==> src/rtl/traffic_pkg.sv <==
// Shared lamp codes, phase encoding and width helper for the traffic-light family.
package traffic_pkg;

  localparam logic [1:0] LIGHT_GREEN  = 2'b00;
  localparam logic [1:0] LIGHT_YELLOW = 2'b01;
  localparam logic [1:0] LIGHT_RED    = 2'b10;
  localparam logic [1:0] LIGHT_OFF    = 2'b11;

  typedef enum logic [1:0] {
    GREEN  = 2'b00,
    YELLOW = 2'b01,
    ALLRED = 2'b10,
    FLASH  = 2'b11
  } phase_t;

  // Index width for a set of n ways; never narrower than one bit.
  function automatic int unsigned way_w(input int unsigned n);
    return (n > 1) ? $clog2(n) : 1;
  endfunction

endpackage

==> src/rtl/rr_pick.sv <==
// Combinational round-robin selector: next requesting way after active, or way 0 on restart.
module rr_pick
  import traffic_pkg::*;
#(
  parameter int unsigned N_WAYS = 2
) (
  input  logic [N_WAYS-1:0]         req,
  input  logic [way_w(N_WAYS)-1:0]  active,
  input  logic                      restart,
  output logic [way_w(N_WAYS)-1:0]  grant
);

  localparam int unsigned AW = way_w(N_WAYS);

  logic [AW-1:0] idx;
  logic          found;

  // Scan active+1, active+2, ... and take the first requester; hold active if none.
  always_comb begin
    grant = active;
    idx   = '0;
    found = 1'b0;
    for (int unsigned off = 1; off < N_WAYS; off++) begin
      idx = AW'((32'(active) + off) % N_WAYS);
      if (!found && req[idx]) begin
        grant = idx;
        found = 1'b1;
      end
    end
    if (restart) begin
      grant = '0;
    end
  end

endmodule

==> src/rtl/traffic_light_ctrl.sv <==
// Multi-way round-robin traffic-light controller with timed phases and flash mode.
module traffic_light_ctrl
  import traffic_pkg::*;
#(
  parameter int unsigned N_WAYS    = 2,
  parameter int unsigned GREEN_MIN = 4,
  parameter int unsigned GREEN_MAX = 8,
  parameter int unsigned YELLOW_T  = 2,
  parameter int unsigned ALLRED_T  = 1,
  parameter int unsigned FLASH_T   = 3,
  parameter int unsigned CNT_W     = 8
) (
  input  logic                      clk,
  input  logic                      rst,
  input  logic [N_WAYS-1:0]         req,
  input  logic                      flash,
  output logic [2*N_WAYS-1:0]       light,
  output logic [way_w(N_WAYS)-1:0]  active_way,
  output logic [1:0]                phase
);

  localparam int unsigned AW = way_w(N_WAYS);

  localparam logic [CNT_W-1:0] GMIN_LAST  = CNT_W'(GREEN_MIN - 1);
  localparam logic [CNT_W-1:0] GMAX_LAST  = CNT_W'(GREEN_MAX - 1);
  localparam logic [CNT_W-1:0] YEL_LAST   = CNT_W'(YELLOW_T - 1);
  localparam logic [CNT_W-1:0] AR_LAST    = CNT_W'(ALLRED_T - 1);
  localparam logic [CNT_W-1:0] FLASH_LAST = CNT_W'(FLASH_T - 1);

  phase_t          phase_q, phase_d;
  logic [AW-1:0]   active_q, active_d;
  logic [CNT_W-1:0] timer_q, timer_d;
  logic            blink_q, blink_d;
  logic            restart_q, restart_d;

  logic [AW-1:0]   grant;
  logic            other_req;
  logic            own_req;

  rr_pick #(
    .N_WAYS (N_WAYS)
  ) u_rr_pick (
    .req     (req),
    .active  (active_q),
    .restart (restart_q),
    .grant   (grant)
  );

  // State register; synchronous reset to way 0 green.
  always_ff @(posedge clk) begin
    if (rst) begin
      phase_q   <= GREEN;
      active_q  <= '0;
      timer_q   <= '0;
      blink_q   <= 1'b0;
      restart_q <= 1'b0;
    end else begin
      phase_q   <= phase_d;
      active_q  <= active_d;
      timer_q   <= timer_d;
      blink_q   <= blink_d;
      restart_q <= restart_d;
    end
  end

  // Request summary: active way's own sensor and any competing sensor.
  always_comb begin
    other_req = 1'b0;
    own_req   = 1'b0;
    for (int unsigned k = 0; k < N_WAYS; k++) begin
      if (AW'(k) == active_q) begin
        own_req = req[k];
      end else begin
        other_req = other_req | req[k];
      end
    end
  end

  // Next-state: flash overrides sequencing; timer clears on every phase change.
  always_comb begin
    phase_d   = phase_q;
    active_d  = active_q;
    blink_d   = blink_q;
    restart_d = restart_q;
    timer_d   = (timer_q == {CNT_W{1'b1}}) ? timer_q : timer_q + CNT_W'(1);

    if (flash) begin
      if (phase_q != FLASH) begin
        phase_d = FLASH;
        timer_d = '0;
        blink_d = 1'b0;
      end else if (timer_q == FLASH_LAST) begin
        blink_d = ~blink_q;
        timer_d = '0;
      end
    end else begin
      unique case (phase_q)
        GREEN: begin
          if (timer_q >= GMIN_LAST && other_req &&
              (!own_req || timer_q >= GMAX_LAST)) begin
            phase_d = YELLOW;
            timer_d = '0;
          end
        end
        YELLOW: begin
          if (timer_q == YEL_LAST) begin
            phase_d = ALLRED;
            timer_d = '0;
          end
        end
        ALLRED: begin
          if (timer_q == AR_LAST) begin
            phase_d   = GREEN;
            timer_d   = '0;
            active_d  = grant;
            restart_d = 1'b0;
          end
        end
        FLASH: begin
          phase_d   = ALLRED;
          timer_d   = '0;
          restart_d = 1'b1;
        end
        default: begin
          phase_d = GREEN;
          timer_d = '0;
        end
      endcase
    end
  end

  // Lamp decode from registered state only.
  always_comb begin
    light = '0;
    for (int unsigned k = 0; k < N_WAYS; k++) begin
      light[2*k +: 2] = LIGHT_RED;
      unique case (phase_q)
        GREEN:   if (AW'(k) == active_q) light[2*k +: 2] = LIGHT_GREEN;
        YELLOW:  if (AW'(k) == active_q) light[2*k +: 2] = LIGHT_YELLOW;
        FLASH:   light[2*k +: 2] = blink_q ? LIGHT_OFF : LIGHT_YELLOW;
        default: light[2*k +: 2] = LIGHT_RED;
      endcase
    end
  end

  assign active_way = active_q;
  assign phase      = phase_q;

endmodule

==> config.mk <==
export PLATFORM = asap7
export DESIGN_NAME = traffic_light_ctrl
export DESIGN_NICKNAME = d
export VERILOG_FILES = /design/src/rtl/traffic_pkg.sv /design/src/rtl/rr_pick.sv /design/src/rtl/traffic_light_ctrl.sv
export SDC_FILE = /design/constraint.sdc
export NUM_CORES = 1
export LEC_CHECK = 0
export CAP_MARGIN = 40
export CORE_UTILIZATION = 45
export CORNER = TC
export DETAILED_ROUTE_END_ITERATION = 16
export DONT_BUFFER_PORTS = 1
export PLACE_DENSITY_LB_ADDON = 0.15
export SLEW_MARGIN = 20
export SYNTH_ARGS = -nofsm -noshare
export SYNTH_HDL_FRONTEND = slang
export SYNTH_HIERARCHICAL = 1
export SYNTH_MINIMUM_KEEP_SIZE = 0
export SYNTH_SLANG_ARGS = --single-unit
export TNS_END_PERCENT = 30
==> constraint.sdc <==
# times in ps, capacitances in fF
create_clock -name clk -period 240 [get_ports clk]
set_input_delay 36 -clock clk [delete_from_list [all_inputs] [get_ports clk]]
set_output_delay 36 -clock clk [all_outputs]
set_load 3 [all_outputs]
==> results of run 1 <==
-- cells by family after synthesis --
family                 count (synthesis)  share of synthesized area, %
buffers and inverters                 18                          9.08
flip-flops                            13                          30.7
XOR/XNOR                               2                          2.59
AND/OR/NAND/NOR                       35                          26.2
AO/OA/AOI/OAI                         31                          31.5
-- what timing repair did --
item / CTS / global route
setup buffers: 1 / 1
hold buffers: 1 / 0
gates resized for setup: 2 / 5
hold endpoints to repair: 2 / 0
endpoints found under the setup margin: 12 / 11
pin swaps: 7 / 1
-- through the flow --
stage	setup WS, ps	hold WS, ps	cell area, µm²	utilization [%]
after global placement	-11.3	31.6	14.9	56.2
after detailed placement	-11.8	31.5	14.9	56.2
after floorplan	-28.7	30.7	12.5	-
after global routing	-17.5	0.166	15.8	59.5
after CTS	-11.4	1.02	15.6	58.6
final	-8.03	2.31	15.8	59.5
-- routing by layer --
metal	track usage (%)	vias up	wire length [µm]
M1	-	392	-
M2	12.7	526	94
M3	11.4	41	110
M4	2.36	11	20
M5	2.91	0	10
M6	0	0	0
M7	0	-	0
-- cells in the mapped netlist --
cell / n
AND2x2: 3
OR4x1: 4
AOI211x1: 6
AOI22x1: 3
AND3x1: 3
OAI21x1: 1
OA21x2: 10
NOR2x1: 8
XNOR2x2: 1
INVx1: 12
AO21x1: 4
AOI21x1: 4
BUFx3: 1
AND5x1: 3
OA211x2: 2
OR2x2: 3
BUFx6f: 2
NAND2x1: 5
AND4x1: 1
BUFx2: 3
DFFHQNx1: 13
OR3x1: 4
OR3x2: 1
OA31x2: 1
XOR2x2: 1
-- sequential cells by signal, indices dropped and copies added, names as in the netlist --
| register | cells |
|---|---|
| timer_q | 8 |
| phase | 2 |
| active_way | 1 |
| blink_q | 1 |
| restart_q | 1 |
-- power groups by stage --
stage / Combinational (mW) / Clock [mW] / Sequential, mW
6_report: 0.0460 / 0.0383 / 0.0717
5_1_grt: 0.0479 / 0.0410 / 0.0720
4_1_cts: 0.0439 / 0.0388 / 0.0716
3_5_place_dp: 0.0415 / 0 / 0.0744
3_3_place_gp: 0.0413 / 0 / 0.0744
2_1_floorplan: 0.0371 / 0 / 0.0719
-- worst paths after layout --
path	start	to	slack [ps]	depth (start not counted)
max	timer_q[0]	timer_q[2]	-8	5
min	rst	restart_q	2	2
max reg2reg	timer_q[0]	timer_q[2]	-8	5
min reg2reg	restart_q	restart_q	67	2
-- layout make-up --
| type | count | area [µm²] |
|---|---|---|
| fill | 148 | 10.8 |
| multi-input combinational | 68 | 7.80 |
| sequential | 13 | 3.81 |
| timing repair buffer | 24 | 2.26 |
| tap | 38 | 1.11 |
| inverter | 12 | 0.554 |
| clock buffer | 4 | 0.292 |
-- critical path: stages (launching register included) --
cell and delay (ps):
DFFHQNx2 75, XOR2x2 36, AND5x2 23, OR4x1 33, OA31x2 46, AOI211x1 21
==> results.sh, run 1 <==
export IMPL_p_int_mw=0.109
export IMPL_syn_area_um2=12.4
export IMPL_violations="setup timing"
export IMPL_synth_cells=99
export IMPL_cts_tree="done"
export IMPL_row_count=19
export IMPL_cts_buffers=3
export IMPL_hold_class="in -> reg"
export IMPL_critPathKind="reg -> reg"
export IMPL_place_inst=152
export IMPL_combPwrFrac_pct=29.5
export IMPL_clk_latency_ps=42
export IMPL_ir_drop_mv=3.21
export IMPL_io_buffer_count=0
export IMPL_layout_drive_gt1_share_pct=45.5
export IMPL_critPathCaptureType="flip-flop"
export IMPL_synth_fp_nets=104
export IMPL_mostFrequentLayoutCell="BUFx3"
export IMPL_first_pass_iters=2
export IMPL_num_vias=970
export IMPL_setup_ws_ps=-8.03
export IMPL_track_usage_pct=5.96
export IMPL_clock_sinks=13
export IMPL_netlist_area_leader_share_pct=30.7
export IMPL_die_area_um2=52.4
export IMPL_drt_initial_drc_count=27
export IMPL_fin_tns_setup_ps=-45.6
export IMPL_dp_hpwl_um=182
export IMPL_routed_wl_um=235
export IMPL_ys_types=25
export IMPL_coreArea_um2=26.6
export IMPL_clock_path_buffers=2
export IMPL_stdcell_count=159
export IMPL_initial_core_util_pct=46.5
export IMPL_clkTransAtPathRegs_ps=25
export IMPL_grt_pass1_vias=919
export IMPL_wl_per_cell_um=1.48
export IMPL_period_minus_slack_ps=248
export IMPL_leakage_nw=14.7
export IMPL_cts_root_buf="BUFx2"
export IMPL_slew_headroom_pct=79.4
export IMPL_diodes=0
export IMPL_grt_ovfl_total=0
export IMPL_area_delta_synth_final_pct=27.9
export IMPL_grt_max_degree=9
export IMPL_grt_pass1_wl_um=388
export IMPL_rsz0062_at_grt="true"
export IMPL_critPathArrivalTime_ps=277
export IMPL_fin_nets=127
export IMPL_skew_ps=2.93
export IMPL_sw_frac_of_total_pct=30.3
export IMPL_tightest_slew_ps=65.9
export IMPL_via_per_inst=6.10
export IMPL_die_w_um=7.24
export IMPL_layout_common_cells="BUFx3 (20), DFFHQNx1 (12), INVx1 (10), OA21x2 (10), NOR2x1 (8)"
export IMPL_finalMaxSlewViolations=0
export IMPL_power_mw=0.156
export IMPL_required_ps=269
export IMPL_synth_area_top_cells="DFFHQNx1 (31%), AOI211x1 (8.5%), OA21x2 (8.3%)"
export IMPL_yosysWarnings=33
export IMPL_fmax_mhz=4030
export IMPL_setup_viol=8
export IMPL_maxCapViolations=0
export IMPL_power_density_nw_per_um2=9860
export IMPL_syn_area_per_cell_um2=0.125
export IMPL_seq_area_frac_synth_pct=30.7
export IMPL_ys_ff_latch=13
export IMPL_finalHoldViolCount=0
export IMPL_io_pins=12
export IMPL_status="finished, violations left"
export IMPL_pwr_share_seq_pct=46.0
export IMPL_die_height_um=7.24
export IMPL_pwr_share_clk_pct=24.6
export IMPL_path_max_fanout=8
export IMPL_postRouteAntennaNets=0
export IMPL_yosys_area_top_type="DFFHQNx1"
export IMPL_fin_crit_sh_pct=103
export IMPL_p_sw_mw=0.0473
export IMPL_gp_congestion=0.547
export IMPL_drc=0
export IMPL_start_kind="flip-flop"
export IMPL_htree_levels=1
Power figures use the tool's default switching activity.
==> run 2: changes to the inputs <==
--- a/config.mk
+++ b/config.mk
@@ -6,11 +6,13 @@
 export NUM_CORES = 1
 export LEC_CHECK = 0
 export CAP_MARGIN = 40
+export CORE_MARGIN = 0.75
 export CORE_UTILIZATION = 45
 export CORNER = TC
 export DETAILED_ROUTE_END_ITERATION = 16
 export DONT_BUFFER_PORTS = 1
 export PLACE_DENSITY_LB_ADDON = 0.15
+export SETUP_SLACK_MARGIN = 30.0
 export SLEW_MARGIN = 20
 export SYNTH_ARGS = -nofsm -noshare
 export SYNTH_HDL_FRONTEND = slang
==> results.sh, run 2 (synthesis results as in run 1) <==
export IMPL_fin_crit_sh_pct=105
export IMPL_slowest_delay_ps=79
export IMPL_critPathKind="reg -> reg"
export IMPL_die_w_um=6.74
export IMPL_num_vias=954
export IMPL_die_height_um=6.74
export IMPL_dr_wl_m4_um=14
export IMPL_grt_max_degree=9
export IMPL_slew_headroom_pct=79.1
export IMPL_wl_m2_um=106
export IMPL_clkTransAtPathRegs_ps=26
export IMPL_postRouteAntennaNets=0
export IMPL_critPathCaptureType="flip-flop"
export IMPL_grt_pass1_vias=932
export IMPL_clock_path_buffers=2
export IMPL_stdcell_count=161
export IMPL_sw_frac_of_total_pct=30.8
export IMPL_design_area_um2=16.0
export IMPL_gp_congestion=0.542
export IMPL_drt_initial_drc_count=12
export IMPL_layout_drive_gt1_share_pct=47.2
export IMPL_p_sw_mw=0.0484
export IMPL_clk_latency_ps=42
export IMPL_htree_levels=1
export IMPL_place_inst=154
export IMPL_dr_max_layer_used="M5"
export IMPL_die_area_um2=45.4
export IMPL_clock_sinks=13
export IMPL_wl_per_cell_um=1.49
export IMPL_initial_core_util_pct=46.5
export IMPL_rsz0062_at_grt="true"
export IMPL_p_int_mw=0.109
export IMPL_routed_wl_um=240
export IMPL_fmax_mhz=3980
export IMPL_combPwrFrac_pct=29.6
export IMPL_io_buffer_count=0
export IMPL_hold_class="in -> reg"
export IMPL_maxCapViolations=0
export IMPL_coreArea_um2=26.6
export IMPL_mostFrequentLayoutCell="BUFx3"
export IMPL_setup_ws_ps=-11.6
export IMPL_dp_hpwl_um=187
export IMPL_power_density_nw_per_um2=9830
export IMPL_whs_ps=1.85
export IMPL_diodes=0
export IMPL_period_minus_slack_ps=252
export IMPL_required_ps=268
export IMPL_first_pass_iters=3
export IMPL_tightest_slew_ps=66.9
export IMPL_setup_viol=8
export IMPL_largest_reg_flops=8
export IMPL_pwr_share_seq_pct=45.8
export IMPL_finalMaxSlewViolations=0
export IMPL_via_per_inst=5.93
export IMPL_ir_drop_mv=4.24
export IMPL_skew_ps=3.44
export IMPL_pwr_share_clk_pct=24.6
export IMPL_fin_nets=129
export IMPL_cts_buffers=3
export IMPL_drc=0
export IMPL_layout_common_cells="BUFx3 (23), DFFHQNx1 (12), INVx1 (10), OA21x2 (10), NOR2x1 (7)"
export IMPL_critPathArrivalTime_ps=280
export IMPL_io_pins=12
export IMPL_path_max_fanout=8
export IMPL_area_delta_synth_final_pct=29.4
export IMPL_violations="setup timing"
export IMPL_top_register="timer_q"
export IMPL_start_kind="flip-flop"
export IMPL_finalHoldViolCount=0
export IMPL_cts_root_buf="BUFx2"
export IMPL_track_usage_pct=7.23
export IMPL_leakage_nw=14.9
export IMPL_status="finished, violations left"
export IMPL_cp_cell_sequence="XOR2x2, AND5x2, OR4x1, OA31x2, AOI211x1"
export IMPL_grt_ovfl_total=0
export IMPL_placed_area_um2=15.1
export IMPL_row_count=19
export IMPL_wl_m3_um=115
export IMPL_grt_pass1_wl_um=406
export IMPL_cpMaxStageDelayCell="DFFHQNx2"
export IMPL_cts_tree="done"
run 2: final timing paths:
check                 start          to  slack [ps]  cells past startpoint
setup / recovery   phase[1]  timer_q[2]         -12                      5
hold / removal        flash   restart_q           2                      2
setup reg to reg   phase[1]  timer_q[2]         -12                      5
hold reg to reg   restart_q   restart_q          67                      2
run 2: worst max-delay path, delay by kind of cell, from the launching register on:
kind,cells,cell delay [ps]
compound gates,2,66
xor+xnor,1,35
flops,1,79
simple gates,2,56
run 2: routing by layer:
layer,up-vias,global-route usage [%]
M7,-,0
M6,0,0
M5,0,2.13
M4,8,1.86
M3,32,14.5
M2,518,16.6
M1,396,-
run 2: metrics by stage:
stage / power, mW / utilization (%) / setup WS [ps] / setup TNS (ps)
after global placement: 0.116 / 56.6 / -8.44 / -69.0
after global routing: 0.163 / 60.1 / -16.3 / -124
after CTS: 0.157 / 59.5 / -11.1 / -65.3
after detailed placement: 0.116 / 56.6 / -13.3 / -104
final: 0.157 / 60.1 / -11.6 / -72.5
after floorplan: 0.110 / - / -28.4 / -162
run 2: cell type report:
class	count	area [µm²]
inverters	12	0.569
clock buffers	4	0.292
well taps	38	1.11
repair buffers	26	2.30
fillers	157	10.6
multi-input cells	68	7.92
flip-flops and latches	13	3.81
run 2: timing repair:
action | in CTS | in global routing
setup endpoints to repair | 19 | 20
hold endpoints to repair | 2 | 2
hold buffers | 1 | 1
setup buffers | 1 | 0
pin swaps | 20 | 10
gates resized for setup | 6 | 3
run 2: power by group through the flow:
| stage | Sequential (mW) | Combinational [mW] | Clock (mW) |
|---|---|---|---|
| 3_3_place_gp | 0.0746 | 0.0411 | 0 |
| 6_report | 0.0720 | 0.0465 | 0.0387 |
| 3_5_place_dp | 0.0747 | 0.0414 | 0 |
| 5_1_grt | 0.0722 | 0.0485 | 0.0420 |
| 2_1_floorplan | 0.0719 | 0.0379 | 0 |
| 4_1_cts | 0.0718 | 0.0455 | 0.0392 |
==> run 3: changes to the inputs <==
--- a/config.mk
+++ b/config.mk
@@ -5,13 +5,14 @@
 export SDC_FILE = /design/constraint.sdc
 export NUM_CORES = 1
 export LEC_CHECK = 0
+export ABC_AREA = 1
 export CAP_MARGIN = 40
 export CORE_MARGIN = 0.75
 export CORE_UTILIZATION = 45
 export CORNER = TC
 export DETAILED_ROUTE_END_ITERATION = 16
 export DONT_BUFFER_PORTS = 1
-export PLACE_DENSITY_LB_ADDON = 0.15
+export PLACE_DENSITY = 0.7
 export SETUP_SLACK_MARGIN = 30.0
 export SLEW_MARGIN = 20
 export SYNTH_ARGS = -nofsm -noshare
==> results.sh, run 3 <==
export IMPL_status="finished, violations left"
export IMPL_violations="setup timing"
export IMPL_synth_fp_nets=136
export IMPL_hold_class="in -> reg"
export IMPL_grt_ovfl_total=0
export IMPL_setup_ws_ps=-6.73
export IMPL_ir_drop_mv=5.10
export IMPL_ys_types=21
export IMPL_largest_reg_flops=8
export IMPL_ys_ff_latch=13
export IMPL_gp_congestion=0.491
export IMPL_maxCapViolations=0
export IMPL_wl_m2_um=105
export IMPL_die_area_um2=51.3
export IMPL_top_register="timer_q"
export IMPL_required_ps=269
export IMPL_via_per_inst=5.32
export IMPL_setup_viol=8
export IMPL_slew_headroom_pct=71.7
export IMPL_netlist_area_leader_share_pct=26.3
export IMPL_finalMaxSlewViolations=0
export IMPL_yosysWarnings=33
export IMPL_grt_pass1_wl_um=492
export IMPL_cts_tree="done"
export IMPL_fin_crit_sh_pct=103
export IMPL_period_minus_slack_ps=247
export IMPL_row_count=20
export IMPL_placed_area_um2=16.8
export IMPL_ys_flop_type="DFFHQNx1"
export IMPL_clock_sinks=13
export IMPL_syn_area_per_cell_um2=0.110
export IMPL_final_util_pct=63.7
export IMPL_start_kind="flip-flop"
export IMPL_area_delta_synth_final_pct=33.9
export IMPL_diodes=0
export IMPL_path_max_fanout=8
export IMPL_critPathCaptureType="flip-flop"
export IMPL_drc=0
export IMPL_first_pass_iters=3
export IMPL_fmax_mhz=4050
export IMPL_skew_ps=3.23
export IMPL_synth_cells=131
export IMPL_io_pins=12
export IMPL_layout_common_cells="BUFx3 (30), NOR2x1 (20), INVx1 (17), NAND2x1 (17), AOI21x1 (15)"
export IMPL_io_buffer_count=0
export IMPL_synth_comb_area_leader="simple AND/OR/NAND/NOR gates"
export IMPL_cts_root_buf="BUFx2"
export IMPL_routed_wl_um=284
export IMPL_initial_core_util_pct=47.5
export IMPL_die_height_um=7.16
export IMPL_wl_m3_um=152
export IMPL_synth_compound_gate_area_share_pct=26.1
export IMPL_clkTransAtPathRegs_ps=26
export IMPL_fin_nets=175
export IMPL_clk_latency_ps=42
export IMPL_mostFrequentLayoutCell="BUFx3"
export IMPL_power_density_nw_per_um2=8280
export IMPL_coreArea_um2=30.3
export IMPL_rsz0062_at_grt="true"
export IMPL_grt_max_degree=9
export IMPL_design_area_um2=19.3
export IMPL_whs_ps=7.17
export IMPL_clock_path_buffers=2
export IMPL_htree_levels=1
export IMPL_critPathArrivalTime_ps=275
export IMPL_wl_per_cell_um=1.36
export IMPL_dp_hpwl_um=199
export IMPL_cpMaxStageDelayCell="DFFHQNx1"
export IMPL_leakage_nw=19.1
export IMPL_yosys_area_top_type="DFFHQNx1"
export IMPL_num_vias=1111
export IMPL_layout_drive_gt1_share_pct=41.4
export IMPL_yosys_top_cells_count="NOR2x1 (21), INVx1 (20), NAND2x1 (19)"
export IMPL_fin_tns_setup_ps=-24.8
export IMPL_syn_area_um2=14.4
export IMPL_tightest_slew_ps=90.5
export IMPL_cts_buffers=3
export IMPL_dp_slack_ps=1.46
export IMPL_finalHoldViolCount=0
export IMPL_yosys_cell_count_top_type="NOR2x1"
export IMPL_die_w_um=7.16
export IMPL_critPathKind="reg -> reg"
export IMPL_cp_cell_sequence="INVx2, NAND2x1, NOR2x1, AOI21x1, INVx2, NAND2x2, OAI21x1, AOI21x1"
export IMPL_synthXorXnorAreaFrac_pct=0
export IMPL_drt_initial_drc_count=21
export IMPL_grt_pass1_vias=1146
export IMPL_slowest_delay_ps=68
export IMPL_synthSimpleGateAreaFrac_pct=38.3
export IMPL_dr_wl_m4_um=17
export IMPL_track_usage_pct=7.61
export IMPL_synth_area_top_cells="DFFHQNx1 (26%), NOR2x1 (13%), AOI21x1 (12%)"
export IMPL_synthAdderAreaFrac_pct=0
export IMPL_seq_area_frac_synth_pct=26.3
export IMPL_async_flop_share_pct=0
export IMPL_postRouteAntennaNets=0
[run 3: cell count changes after synthesis, sizes merged, moves of 4 or more]
| cell | before | now |
|---|---|---|
| NAND2 | 5 | 21 |
| NOR2 | 8 | 22 |
| INV | 12 | 25 |
| AOI21 | 4 | 15 |
| AOI211 | 6 | 0 |
| OAI21 | 1 | 7 |
| BUF | 6 | 2 |
| OA21 | 10 | 6 |
| OR4 | 4 | 0 |
[run 3: metal layers]
layer  GRT usage (%)  part of all wire [%]
M5              2.07                   3.2
M6                 0                     0
M7                 0                     0
M4              2.00                   6.0
M2              16.5                    37
M3              16.2                    54
[run 3: metrics by stage]
step,std cells,power (mW)
finish,209,0.160
global route,209,0.167
CTS,202,0.157
detailed placement,183,0.111
global placement,183,0.111
floorplan,131,0.104
[run 3: logic make-up (layout without fill, tap and decap cells)]
kind of cell | after synthesis | in the layout
buf+inv | 27 | 65
simple gates | 58 | 58
compound gates | 33 | 33
flops | 13 | 13
[run 3: timing repair]
action                     in CTS  in global routing
hold endpoints to repair        5                  1
gates resized for setup         6                  2
hold buffers                    2                  1
pin swaps                      14                  9
setup endpoints to repair      16                 20
setup buffers                  13                  6
gates cloned                    0                  0
[run 3: power breakdown]
part / total (mW) / leakage [nW] / switching [mW] / internal, mW
combinational: 0.0523 / 15.8 / 0.0265 / 0.0258
sequential: 0.0688 / 2.98 / 0.00236 / 0.0665
clock: 0.0388 / 0.273 / 0.0218 / 0.0169
[run 3: path summary, 6_finish.rpt]
check             start          to  slack (ps)  cells after the start
max          timer_q[0]  timer_q[7]          -7                      8
min               flash     blink_q           7                      2
max reg2reg  timer_q[0]  timer_q[7]          -7                      8
min reg2reg   restart_q   restart_q          66                      2
[run 3: layout make-up]
type / instances / area (µm²)
fillers: 148 / 11.0
multi-input cells: 91 / 9.52
flip-flops and latches: 13 / 3.82
repair buffers: 36 / 3.28
inverters: 25 / 1.22
well taps: 40 / 1.17
clock buffers: 4 / 0.292
[run 3: critical path, delay by kind of cell, from the launching register on]
family,cells,cell delay (ps)
buffers and inverters,2,30
AOI/OAI and AO/OA,3,78
DFF,1,68
and+or+nand+nor,3,54
